File: config.mk
export PLATFORM = ihp-sg13g2
export DESIGN_NAME = spi_dispatch_n
export DESIGN_NICKNAME = d
export VERILOG_FILES = /design/src/rtl/spi_dispatch_n.sv
export SDC_FILE = /design/constraint.sdc
export NUM_CORES = 1
export LEC_CHECK = 0
export ABC_AREA = 1
export BUFFER_PORTS_ARGS = -buffer_cell sg13g2_buf_2
export CAP_MARGIN = 20
export CORE_MARGIN = 24
export CORE_UTILIZATION = 56
export DETAILED_ROUTE_END_ITERATION = 10
export PLACE_DENSITY = 0.78
export SLEW_MARGIN = 20
export SYNTH_ARGS = -nofsm -noshare
export SYNTH_HDL_FRONTEND = slang
export SYNTH_SLANG_ARGS = --single-unit
File: constraint.sdc
create_clock -name clk_100 -period 2.7 [get_ports clk_100]
set_clock_uncertainty 0.05 [all_clocks]
set_input_delay 0.135 -clock clk_100 [delete_from_list [all_inputs] [get_ports clk_100]]
set_output_delay 0.135 -clock clk_100 [all_outputs]
set_load 0.03 [all_outputs]
File: src/rtl/spi_dispatch_n.sv
// SPI-slave (mode 0) frame receiver: synchronises SCK/SIMO/STE into clk_100, decodes a tag,
// routes frames to NCH channel registers and queues a tag-selected reply for the next frame.
module spi_dispatch_n #(
    parameter int DW          = 16,
    parameter int TW          = 2,
    parameter int NCH         = 2,
    parameter int REPLY_MODE  = 1,
    parameter int SYNC_STAGES = 2
) (
    input  logic              clk_100,
    input  logic              RST,
    input  logic              spi_sck,
    input  logic              spi_simo,
    output logic              spi_somi,
    input  logic              spi_ste,
    input  logic [NCH*DW-1:0] tx_data,
    output logic [NCH*DW-1:0] rx_data,
    output logic [NCH-1:0]    rx_valid,
    output logic [7:0]        err_cnt
);

    localparam int             CW   = $clog2(DW + 1);
    localparam logic [CW-1:0]  FULL = CW'(DW);

    typedef enum logic [1:0] {
        ST_WAIT,
        ST_IDLE,
        ST_SHIFT,
        ST_DONE
    } state_t;

    state_t r_state;
    state_t w_next_state;

    logic [SYNC_STAGES-1:0] r_sck_sync;
    logic [SYNC_STAGES-1:0] r_simo_sync;
    logic [SYNC_STAGES-1:0] r_ste_sync;
    logic                   r_sck_prev;
    logic                   r_ste_prev;

    logic [DW-1:0]     r_rx_shift;
    logic [DW-1:0]     r_tx_shift;
    logic [DW-1:0]     r_reply;
    logic [CW-1:0]     r_count;
    logic              r_overrun;
    logic [NCH*DW-1:0] r_rx_data;
    logic [NCH-1:0]    r_rx_valid;
    logic [7:0]        r_err_cnt;

    logic          w_sck;
    logic          w_simo;
    logic          w_ste;
    logic          w_sck_rise;
    logic          w_sck_fall;
    logic          w_ste_rise;
    logic          w_ste_fall;
    logic [TW-1:0] w_tag;
    logic          w_tag_ok;
    logic          w_frame_ok;

    // NOTE: every clocked register uses <= so all flops sample pre-edge values together.
    always_ff @(posedge clk_100 or posedge RST) begin
        if (RST) begin
            r_sck_sync  <= '0;
            r_simo_sync <= '0;
            r_ste_sync  <= '0;
            r_sck_prev  <= 1'b0;
            r_ste_prev  <= 1'b0;
        end else begin
            r_sck_sync  <= {r_sck_sync[SYNC_STAGES-2:0], spi_sck};
            r_simo_sync <= {r_simo_sync[SYNC_STAGES-2:0], spi_simo};
            r_ste_sync  <= {r_ste_sync[SYNC_STAGES-2:0], spi_ste};
            r_sck_prev  <= w_sck;
            r_ste_prev  <= w_ste;
        end
    end

    assign w_sck      = r_sck_sync[SYNC_STAGES-1];
    assign w_simo     = r_simo_sync[SYNC_STAGES-1];
    assign w_ste      = r_ste_sync[SYNC_STAGES-1];
    assign w_sck_rise = w_sck & ~r_sck_prev;
    assign w_sck_fall = ~w_sck & r_sck_prev;
    assign w_ste_rise = w_ste & ~r_ste_prev;
    assign w_ste_fall = ~w_ste & r_ste_prev;

    assign w_tag      = r_rx_shift[DW-1 -: TW];
    assign w_tag_ok   = (w_tag != '0) && (int'(w_tag) <= NCH);
    assign w_frame_ok = (r_count == FULL) && !r_overrun && w_tag_ok;

    always_ff @(posedge clk_100 or posedge RST) begin
        if (RST) r_state <= ST_WAIT;
        else     r_state <= w_next_state;
    end

    // NOTE: next state defaults to the current state so no path leaves it unassigned (no latch).
    always_comb begin
        w_next_state = r_state;
        case (r_state)
            ST_WAIT:  if (w_ste)      w_next_state = ST_IDLE;
            ST_IDLE:  if (w_ste_fall) w_next_state = ST_SHIFT;
            ST_SHIFT: if (w_ste_rise) w_next_state = ST_DONE;
            ST_DONE:                  w_next_state = ST_IDLE;
            default:                  w_next_state = ST_WAIT;
        endcase
    end

    always_ff @(posedge clk_100 or posedge RST) begin
        if (RST) begin
            r_rx_shift <= '0;
            r_tx_shift <= '0;
            r_reply    <= '0;
            r_count    <= '0;
            r_overrun  <= 1'b0;
            r_rx_data  <= '0;
            r_rx_valid <= '0;
            r_err_cnt  <= '0;
        end else begin
            r_rx_valid <= '0;
            case (r_state)
                ST_IDLE: begin
                    if (w_ste_fall) begin
                        r_tx_shift <= r_reply;
                        r_rx_shift <= '0;
                        r_count    <= '0;
                        r_overrun  <= 1'b0;
                    end
                end
                ST_SHIFT: begin
                    // An SCK edge coinciding with STE rising belongs to no frame and is dropped.
                    if (!w_ste_rise) begin
                        if (w_sck_rise) begin
                            if (r_count < FULL) begin
                                r_rx_shift <= {r_rx_shift[DW-2:0], w_simo};
                                r_count    <= r_count + CW'(1);
                            end else begin
                                r_overrun <= 1'b1;
                            end
                        end
                        if (w_sck_fall) r_tx_shift <= {r_tx_shift[DW-2:0], 1'b0};
                    end
                end
                ST_DONE: begin
                    if (!w_frame_ok) begin
                        if (r_err_cnt != 8'hFF) r_err_cnt <= r_err_cnt + 8'd1;
                    end else begin
                        for (int c = 1; c <= NCH; c++) begin
                            if (w_tag == TW'(c)) begin
                                r_rx_data[(c-1)*DW +: DW] <= r_rx_shift;
                                r_rx_valid[c-1]           <= 1'b1;
                                r_reply <= tx_data[(((REPLY_MODE != 0) ? (NCH + 1 - c) : c) - 1)*DW +: DW];
                            end
                        end
                    end
                end
                default: ;
            endcase
        end
    end

    assign spi_somi = (r_state == ST_SHIFT) ? r_tx_shift[DW-1] : 1'b0;
    assign rx_data  = r_rx_data;
    assign rx_valid = r_rx_valid;
    assign err_cnt  = r_err_cnt;

endmodule

==> impl_metrics.toml, run 1 <==
[run_status]
outcome = "finished with violations"
violations = "max-fanout violations"

[pwr]
power_frac_clock = 0.212
p_int_mw = 3.04
pwr-share-comb = 0.162
vdd_drop_max_mv = 6.15
switching_share = 0.213
p_sw_uw = 821
p_leak_nw = 326
power_mw = 3.86
power_frac_seq = 0.625
powerDensity_mw_per_mm2 = 374

[yosys]
ys_seq_area_frac = 0.610
synth_seq_cells = 106
yosys_warnings = 1
yosysUniqueCellTypes = 21
netlist_area_sq_mm = 0.00851
synth_nets = 556
syn-mean-instance-area_sq_um = 16.4
synthCells = 519

[clock_tree]
h-tree-depth = 4
cts_setup_buffers = 0
ctsLongestPathBuffers = 2
post_cts_resized = 0
cts_buffers = 17
cts_root_buffer = "buf_4"
cts.sinks = 106
clk_latency_ps = 340
cts_tree = "built"
clk_transition_reported_paths_ps = 40

[placement]
dp_cells = 624
dp_hpwl_mm = 11.4
port_buffers = 79
place.gp.congestion = 0.534
post_dp_cell_area_sq_mm = 0.00940

[floorplanning]
rows = 31
core-area_sq_mm = 0.0144
die-area_sq_mm = 0.0293
die_h_microns = 171
die_w_microns = 171
io_pins = 80
initial_core_util = 0.591
taps = 0

[final_layout]
fin_cells = 678
area_growth_pct = 21.4
drive_gt1_frac = 0.152
layout_common_cells = "nand2_1 (198), dfrbpq_1 (106), buf_2 (79)"
num_antenna_cells = 0
final_util = 0.717
final_area_sq_mm = 0.0103
layout_commonest_cell = "nand2_1"
nets = 711

[critical_path]
crit_type = "reg2reg"
cp.arrival_ps = 1880
cp_max_fo = 8
worstSetupEndpointType = "flop"
critPathRequiredTime_ps = 2860
critPathLaunchType = "flop"

[sta]
setup_viol = 0
drv_fanout = 1
hold_viol = 0
rsz0062_at_grt = "no"
fmax_mhz = 581
layout_min_cycle_time_ps = 1720
tns_ps = 0
slew_headroom = 0.866
period_share = 0.638
worstMarginPinSlew_ps = 337
slew_viol_final = 0

[global_route]
grt_usage = 0.0731
grt_first_pass_wirelength_mm = 24.8
grt_max_degree = 17
grt_pass1_vias = 3901
antenna_found_initial = 0
grt.overflow.total = 0

[detailed_routing]
routed-via-count = 3887
post-route-drc-count = 0
antenna_left = 0
dr.pass1.iters = 4
vias_per_cell = 5.73
wirelength_mm = 15.4
routedWlPerCell_microns = 22.8
dr.first_iter.drc_count = 238

[flow_run]
maxCapViolCount = 0

[worst_hold_path]
hold_path_class = "in2reg"
Yosys cell counts:
| library cell | count | area (sq um) |
|---|---|---|
| buf_1 | 15 | 109 |
| nand3b_1 | 2 | 25.4 |
| nor3_2 | 1 | 16.3 |
| nor3_1 | 4 | 36.3 |
| dfrbpq_1 | 106 | 5190 |
| xnor2_1 | 1 | 14.5 |
| buf_2 | 7 | 63.5 |
| a21oi_1 | 3 | 27.2 |
| nor2_2 | 3 | 32.7 |
| inv_1 | 21 | 114 |
| nand3_1 | 27 | 245 |
| nor2b_1 | 9 | 81.6 |
| xor2_1 | 3 | 43.5 |
| nand2b_1 | 33 | 299 |
| o21ai_1 | 68 | 617 |
| nand2_1 | 198 | 1440 |
| nand4_1 | 2 | 21.8 |
| nor2b_2 | 2 | 25.4 |
| inv_2 | 1 | 7.26 |
| nor2_1 | 12 | 87.1 |
| a22oi_1 | 1 | 10.8 |
critical path, cell delays in order (launching register included):
cell	delay (ps)
dfrbpq_1	220
nor2b_1	170
buf_1	200
buf_1	180
buf_1	190
nand2b_1	90
o21ai_1	40
dlygate4sd3_1	400
o21ai_1	70
registers in the layout, indices dropped and copies added, names as in the netlist, 5 cells and up:
register and flops:
r_count 5, r_reply 16, r_tx_shift 16, rx_data 32, r_rx_shift 16, err_cnt 8
worst paths after layout:
check | startpoint | end | slack [ps] | depth (start not counted)
setup / recovery | r_rx_shift[15] | r_reply[6] | 980 | 8
max in group asynchronous | RST | rx_data[15] | 1740 | 5
min in group asynchronous | RST | r_state[0] | 110 | 2
hold / removal | tx_data[7] | r_reply[7] | 20 | 4
setup reg to reg | r_rx_shift[15] | r_reply[6] | 980 | 8
hold reg to reg | r_simo_sync[0] | r_simo_sync[1] | 150 | 0
timing repair:
action,4_1_cts,5_1_grt
hold buffers,31,0
endpoints found under the setup margin,0,0
hold endpoints to repair,19,0
cell type report:
class,count,area (sq um)
clock buffer,17,392
multi-input combinational,369,3020
inverter,22,122
clock inverter,6,32.7
timing repair buffer,158,1570
fill,633,4070
sequential,106,5190
power by group through the flow:
stage	Combinational [mW]	Clock (mW)	Sequential (mW)
floorplan	0.412	0	2.45
finish	0.627	0.821	2.41
CTS	0.623	0.837	2.42
global placement	0.561	0	2.43
detailed placement	0.596	0	2.44
global route	0.695	0.897	2.43
cells by family (layout without fill, tap and decap cells):
family | count (synthesis) | after routing | share of synthesized area
buffers and inverters | 44 | 203 | 0.0345
flip-flops | 106 | 106 | 0.610
AND/OR/NAND/NOR | 293 | 293 | 0.271
AO/OA/AOI/OAI | 72 | 72 | 0.0770
XOR/XNOR | 4 | 4 | 0.00682
routing by layer:
metal	GRT usage	wire length, microns
Metal5	0	0
Metal4	0	422
Metal3	0.116	7040
Metal2	0.184	7970
through the flow:
stage | hold slack [ps] | setup slack [ps]
after floorplan | 117 | 485
after global placement | 135 | 1060
after detailed placement | 136 | 969
after CTS | 2.21 | 970
after global routing | 5.29 | 763
final | 16.2 | 978
(Power assumes the default switching activity.)
==> run 2: changes to the inputs <==
==> constraint.sdc (replaced) <==
create_clock -name clk_100 -period 1.6 [get_ports clk_100]
set_clock_uncertainty 0.05 [all_clocks]
set_input_delay 0.08 -clock clk_100 [delete_from_list [all_inputs] [get_ports clk_100]]
set_output_delay 0.08 -clock clk_100 [all_outputs]
set_load 0.03 [all_outputs]
==> run 2 against run 1 <==
Compared with the run above:
- the flow still finishes with violations (max-fanout violations)
- final cell count rose by 1.9%
- total power up 70%
- worst setup slack got worse by 890 ps
- die area unchanged
- sequential share of layout area decreased by 0.84 points
- critical path type unchanged
- critical endpoint is now r_reply[2]
- largest power group unchanged
==> impl_metrics.toml, run 2 (same netlist as run 1, synthesis figures left out) <==
[critical_path]
cp.arrival_ps = 1670
critPathRequiredTime_ps = 1760
critPathLaunchType = "flop"
crit_type = "reg2reg"
cp_top_family = "buffers and inverters"
cp_slowest_stage_delay_ps = 390
cpMaxStageDelayCell = "dlygate4sd3_1"
worstSetupEndpointType = "flop"
cp_max_fo = 7
path_cells = "nor2b_2 > buf_2 > buf_1 > nand2b_1 > o21ai_1 > dlygate4sd3_1 > o21ai_1"
cp_common_cell = "o21ai_1"
r2r_setup_slack_ps = 90
worstPathBufferInverterCount = 3

[detailed_routing]
post-route-drc-count = 0
wirelength_mm = 16.4
routedWlPerCell_microns = 23.8
dr.pass1.iters = 4
dr.first_iter.drc_count = 268
vias_per_cell = 5.73
routed-via-count = 3962
antenna_left = 0

[final_layout]
drive_gt1_frac = 0.168
nets = 724
layout_commonest_cell = "nand2_1"
final_area_sq_mm = 0.0105
largest_reg_flops = 32
final_util = 0.730
fillCellCount = 637
area_growth_pct = 23.5
num_antenna_cells = 0
layout_common_cells = "nand2_1 (196), dfrbpq_1 (106), buf_2 (85)"

[floorplanning]
core-area_sq_mm = 0.0144
taps = 0
io_pins = 80
die_h_microns = 171
die_w_microns = 171
rows = 31
initial_core_util = 0.591
die-area_sq_mm = 0.0293

[sta]
rsz0062_at_grt = "no"
fmax_mhz = 663
setup_viol = 0
whs_ps = 85.6
slew_headroom = 0.878
tns_ps = 0
drv_fanout = 1
worstMarginPinSlew_ps = 306
period_share = 0.943
hold_viol = 0
slew_viol_final = 0
layout_min_cycle_time_ps = 1510

[global_route]
grt_usage = 0.0782
grt.busiest_layer = "Metal2"
grt_pass1_vias = 3989
antenna_found_initial = 0
metal2_usage = 0.201
grt_first_pass_wirelength_mm = 26.2
grt_util_metal4 = 0
grt.overflow.total = 0
use_metal3 = 0.121
grt_max_degree = 17

[clock_tree]
ctsLongestPathBuffers = 2
h-tree-depth = 4
cts_root_buffer = "buf_4"
clk_transition_reported_paths_ps = 40
clk_latency_ps = 340
cts_tree = "built"
cts_buffers = 17
cts.sinks = 106

[run_status]
outcome = "finished with violations"
violations = "max-fanout violations"

[pwr]
p_leak_nw = 317
powerDensity_mw_per_mm2 = 624
vdd_drop_max_mv = 13.7
power_mw = 6.56

[placement]
place.gp.congestion = 0.535
port_buffers = 79
post_dp_cell_area_sq_mm = 0.00950
dp_hpwl_mm = 11.7

[flow_run]
maxCapViolCount = 0

[worst_hold_path]
hold_path_class = "in2async"
==> run 2: cell count changes in the layout (fill, tap and decap cells not counted) <==
cell,delta
buf_2,+6
buf_4,+3
nand2_1,-2
inv_1,-1
nor2b_2,+1
nand2_2,+2
nor2b_1,-1
inv_2,+1
dlygate4sd3_1,+4
==> run 2: timing repair <==
| item | in CTS | in global routing |
|---|---|---|
| endpoints found under the setup margin | 0 | 16 |
| setup buffers | 0 | 0 |
| hold endpoints to repair | 19 | 0 |
| gates resized for setup | 0 | 4 |
| hold buffers | 35 | 0 |
==> run 2: cell type report <==
type / instances / area [sq um] / share of cell area
inverters: 22 / 123 / 0.0117
flip-flops and latches: 106 / 5190 / 0.494
clock buffers: 17 / 392 / 0.0373
clock inverters: 6 / 32.7 / 0.00311
repair buffers: 171 / 1730 / 0.165
multi-input cells: 369 / 3030 / 0.289
==> run 2: worst min-delay path: cells and delay by family <==
| kind | cells | cell delay [ps] |
|---|---|---|
| buf+inv | 3 | 270 |
==> run 2: power by group <==
part | internal, mW | switching (mW)
Sequential | 3.95 | 0.124
Combinational | 0.446 | 0.662
Clock | 0.766 | 0.607
==> run 2: per-stage QoR <==
stage               cells  setup WS (ps)
CTS                   691            103
finish                691           91.5
detailed placement    633            129
global placement      633            201
global route          691           3.07
floorplan             519            334
==> run 2: final timing paths <==
check,startpoint,to,cells past startpoint
hold / removal,RST,r_tx_shift[2],3
hold reg to reg,r_ste_sync[0],r_ste_sync[1],0
setup / recovery,r_rx_shift[15],r_reply[2],7
min in group clk_100,r_ste_sync[0],r_ste_sync[1],0
setup reg to reg,r_rx_shift[15],r_reply[2],7
max in group asynchronous,RST,r_rx_shift[15],4
==> run 2: layer usage <==
metal,routed length (microns),share of wire,vias to the layer above
Metal4,541,0.033,0
Metal2,8740,0.53,1773
Metal1,-,-,2087
Metal3,7140,0.43,102
Metal5,0,0,-
==> run 3: changes to the inputs <==
--- a/config.mk
+++ b/config.mk
@@ -9,9 +9,9 @@
 export BUFFER_PORTS_ARGS = -buffer_cell sg13g2_buf_2
 export CAP_MARGIN = 20
 export CORE_MARGIN = 24
-export CORE_UTILIZATION = 56
+export CORE_UTILIZATION = 49
 export DETAILED_ROUTE_END_ITERATION = 10
-export PLACE_DENSITY = 0.78
+export PLACE_DENSITY = 0.69
 export SLEW_MARGIN = 20
 export SYNTH_ARGS = -nofsm -noshare
 export SYNTH_HDL_FRONTEND = slang
==> constraint.sdc (replaced) <==
create_clock -name clk_100 -period 1.7 [get_ports clk_100]
set_clock_uncertainty 0.05 [all_clocks]
set_input_delay 0.085 -clock clk_100 [delete_from_list [all_inputs] [get_ports clk_100]]
set_output_delay 0.085 -clock clk_100 [all_outputs]
set_load 0.03 [all_outputs]
==> run 3 against run 2 <==
Compared with the run above:
- the run still ends with max-fanout violations unresolved
- flip-flop and latch count unchanged
- critical path depth unchanged
- highest routed layer unchanged
- sequential power decreased by 6.1%
- worst setup slack improved by 110 ps
- combinational power decreased by 11%
- final cell count decreased by 0.29%
- largest cell class unchanged
- register-to-register slack improved by 110 ps
- critical endpoint is now r_reply[5]
==> impl_metrics.toml, run 3 (same netlist as run 1, synthesis figures left out) <==
[pwr]
powerDensity_mw_per_mm2 = 585
vdd_drop_max_mv = 9.67
p_leak_nw = 472

[sta]
drv_fanout = 1
whs_ps = 144
slew_viol_final = 0
setup_viol = 0
layout_min_cycle_time_ps = 1500
slew_headroom = 0.868
period_share = 0.883
rsz0062_at_grt = "no"
tns_ps = 0
fmax_mhz = 666
hold_viol = 0
worstMarginPinSlew_ps = 331

[floorplanning]
rows = 34
initial_core_util = 0.503
die_h_microns = 180
core-area_sq_mm = 0.0169
taps = 0
io_pins = 80
die-area_sq_mm = 0.0323
die_w_microns = 180

[clock_tree]
clk_latency_ps = 340
cts_tree = "built"
cts_setup_buffers = 0
cts_buffers = 17
cts.sinks = 106
cts_root_buffer = "buf_4"
ctsLongestPathBuffers = 2
h-tree-depth = 4
clk_transition_reported_paths_ps = 40

[worst_hold_path]
hold_path_class = "reg2reg"
hold_end = "r_simo_sync[1]"
hold_depth = 0
min_from = "r_simo_sync[0]"

[critical_path]
crit_type = "reg2reg"
worstSetupEndpointType = "flop"
r2r_end = "r_reply[5]"
cp_slowest_stage_delay_ps = 390
path_cells = "nor2b_2 > buf_1 > buf_1 > nand2b_1 > o21ai_1 > dlygate4sd3_1 > o21ai_1"
cpMaxStageDelayCell = "dlygate4sd3_1"
cp_max_fo = 8
r2r_setup_slack_ps = 200
cp.arrival_ps = 1670
critPathRequiredTime_ps = 1870
critPathLaunchType = "flop"
r2r_cells = 7
r2r_start = "r_rx_shift[15]"

[final_layout]
nets = 722
layout_commonest_cell = "nand2_1"
largest_reg_flops = 32
fin_cells = 689
num_antenna_cells = 0
layout_common_cells = "nand2_1 (198), dfrbpq_1 (106), buf_2 (81)"
fillCellCount = 844
area_growth_pct = 23.0
drive_gt1_frac = 0.155
final_area_sq_mm = 0.0105

[placement]
post_dp_cell_area_sq_mm = 0.00945
place.gp.congestion = 0.534
port_buffers = 79
dp_hpwl_mm = 11.5
dp_cells = 630

[detailed_routing]
routedWlPerCell_microns = 22.1
antenna_left = 0
routed-via-count = 3819
post-route-drc-count = 0
dr.pass1.iters = 4
dr.first_iter.drc_count = 176
vias_per_cell = 5.54
wirelength_mm = 15.2

[global_route]
grt.overflow.total = 0
grt_pass1_vias = 3851
grt_max_degree = 17
antenna_found_initial = 0
grt_usage = 0.0661
grt_first_pass_wirelength_mm = 24.4

[run_status]
outcome = "finished with violations"
violations = "max-fanout violations"

[flow_run]
maxCapViolCount = 0
run 3: cell count changes in the layout (fill, tap and decap cells not counted), sizes merged:
cell,previous run,this run
buf,153,150
dlygate4sd3,35,36
run 3: metrics by stage:
stage | worst slack, ps | util | power [mW]
detailed placement | 214 | 0.559 | 4.81
floorplan | 429 | - | 4.53
global placement | 255 | 0.559 | 4.77
finish | 198 | 0.619 | 6.12
CTS | 108 | 0.619 | 6.15
global route | 40.5 | 0.619 | 6.39
run 3: worst max-delay path by stage:
stage,start,endpoint,depth (start not counted)
2_1_floorplan,RST,err_cnt[0],1
3_3_place_gp,r_count[4],rx_data[22],10
3_5_place_dp,r_count[4],rx_data[20],10
4_1_cts,r_rx_shift[15],r_reply[5],7
5_1_grt,r_count[4],rx_data[22],10
6_report,r_rx_shift[15],r_reply[5],7
run 3: final cells by class:
type,count,area (sq um),area share
flip-flops and latches,106,5190,0.496
multi-input cells,369,3020,0.289
repair buffers,169,1700,0.162
clock buffers,17,392,0.0374
inverters,22,123,0.0118
clock inverters,6,32.7,0.00312
run 3: power breakdown:
group          internal (mW)  switching, mW
clock                  0.721          0.571
sequential              3.72          0.114
combinational          0.396          0.597
run 3: repair_timing:
| action | 4_1_cts | 5_1_grt |
|---|---|---|
| hold buffers | 36 | 0 |
| endpoints found under the setup margin | 0 | 1 |
| gates resized for setup | 0 | 1 |
| hold endpoints to repair | 20 | 0 |
run 3: critical path: cells and delay by family, from the launching register on:
kind,cells,cell delay (ps)
compound gates,2,90
buf+inv,3,750
flops,1,210
simple gates,2,280
run 3: routing by layer:
layer	wire, microns	GRT usage
Metal2	8400	0.171
Metal3	6580	0.101
Metal4	249	0
Metal5	0	0
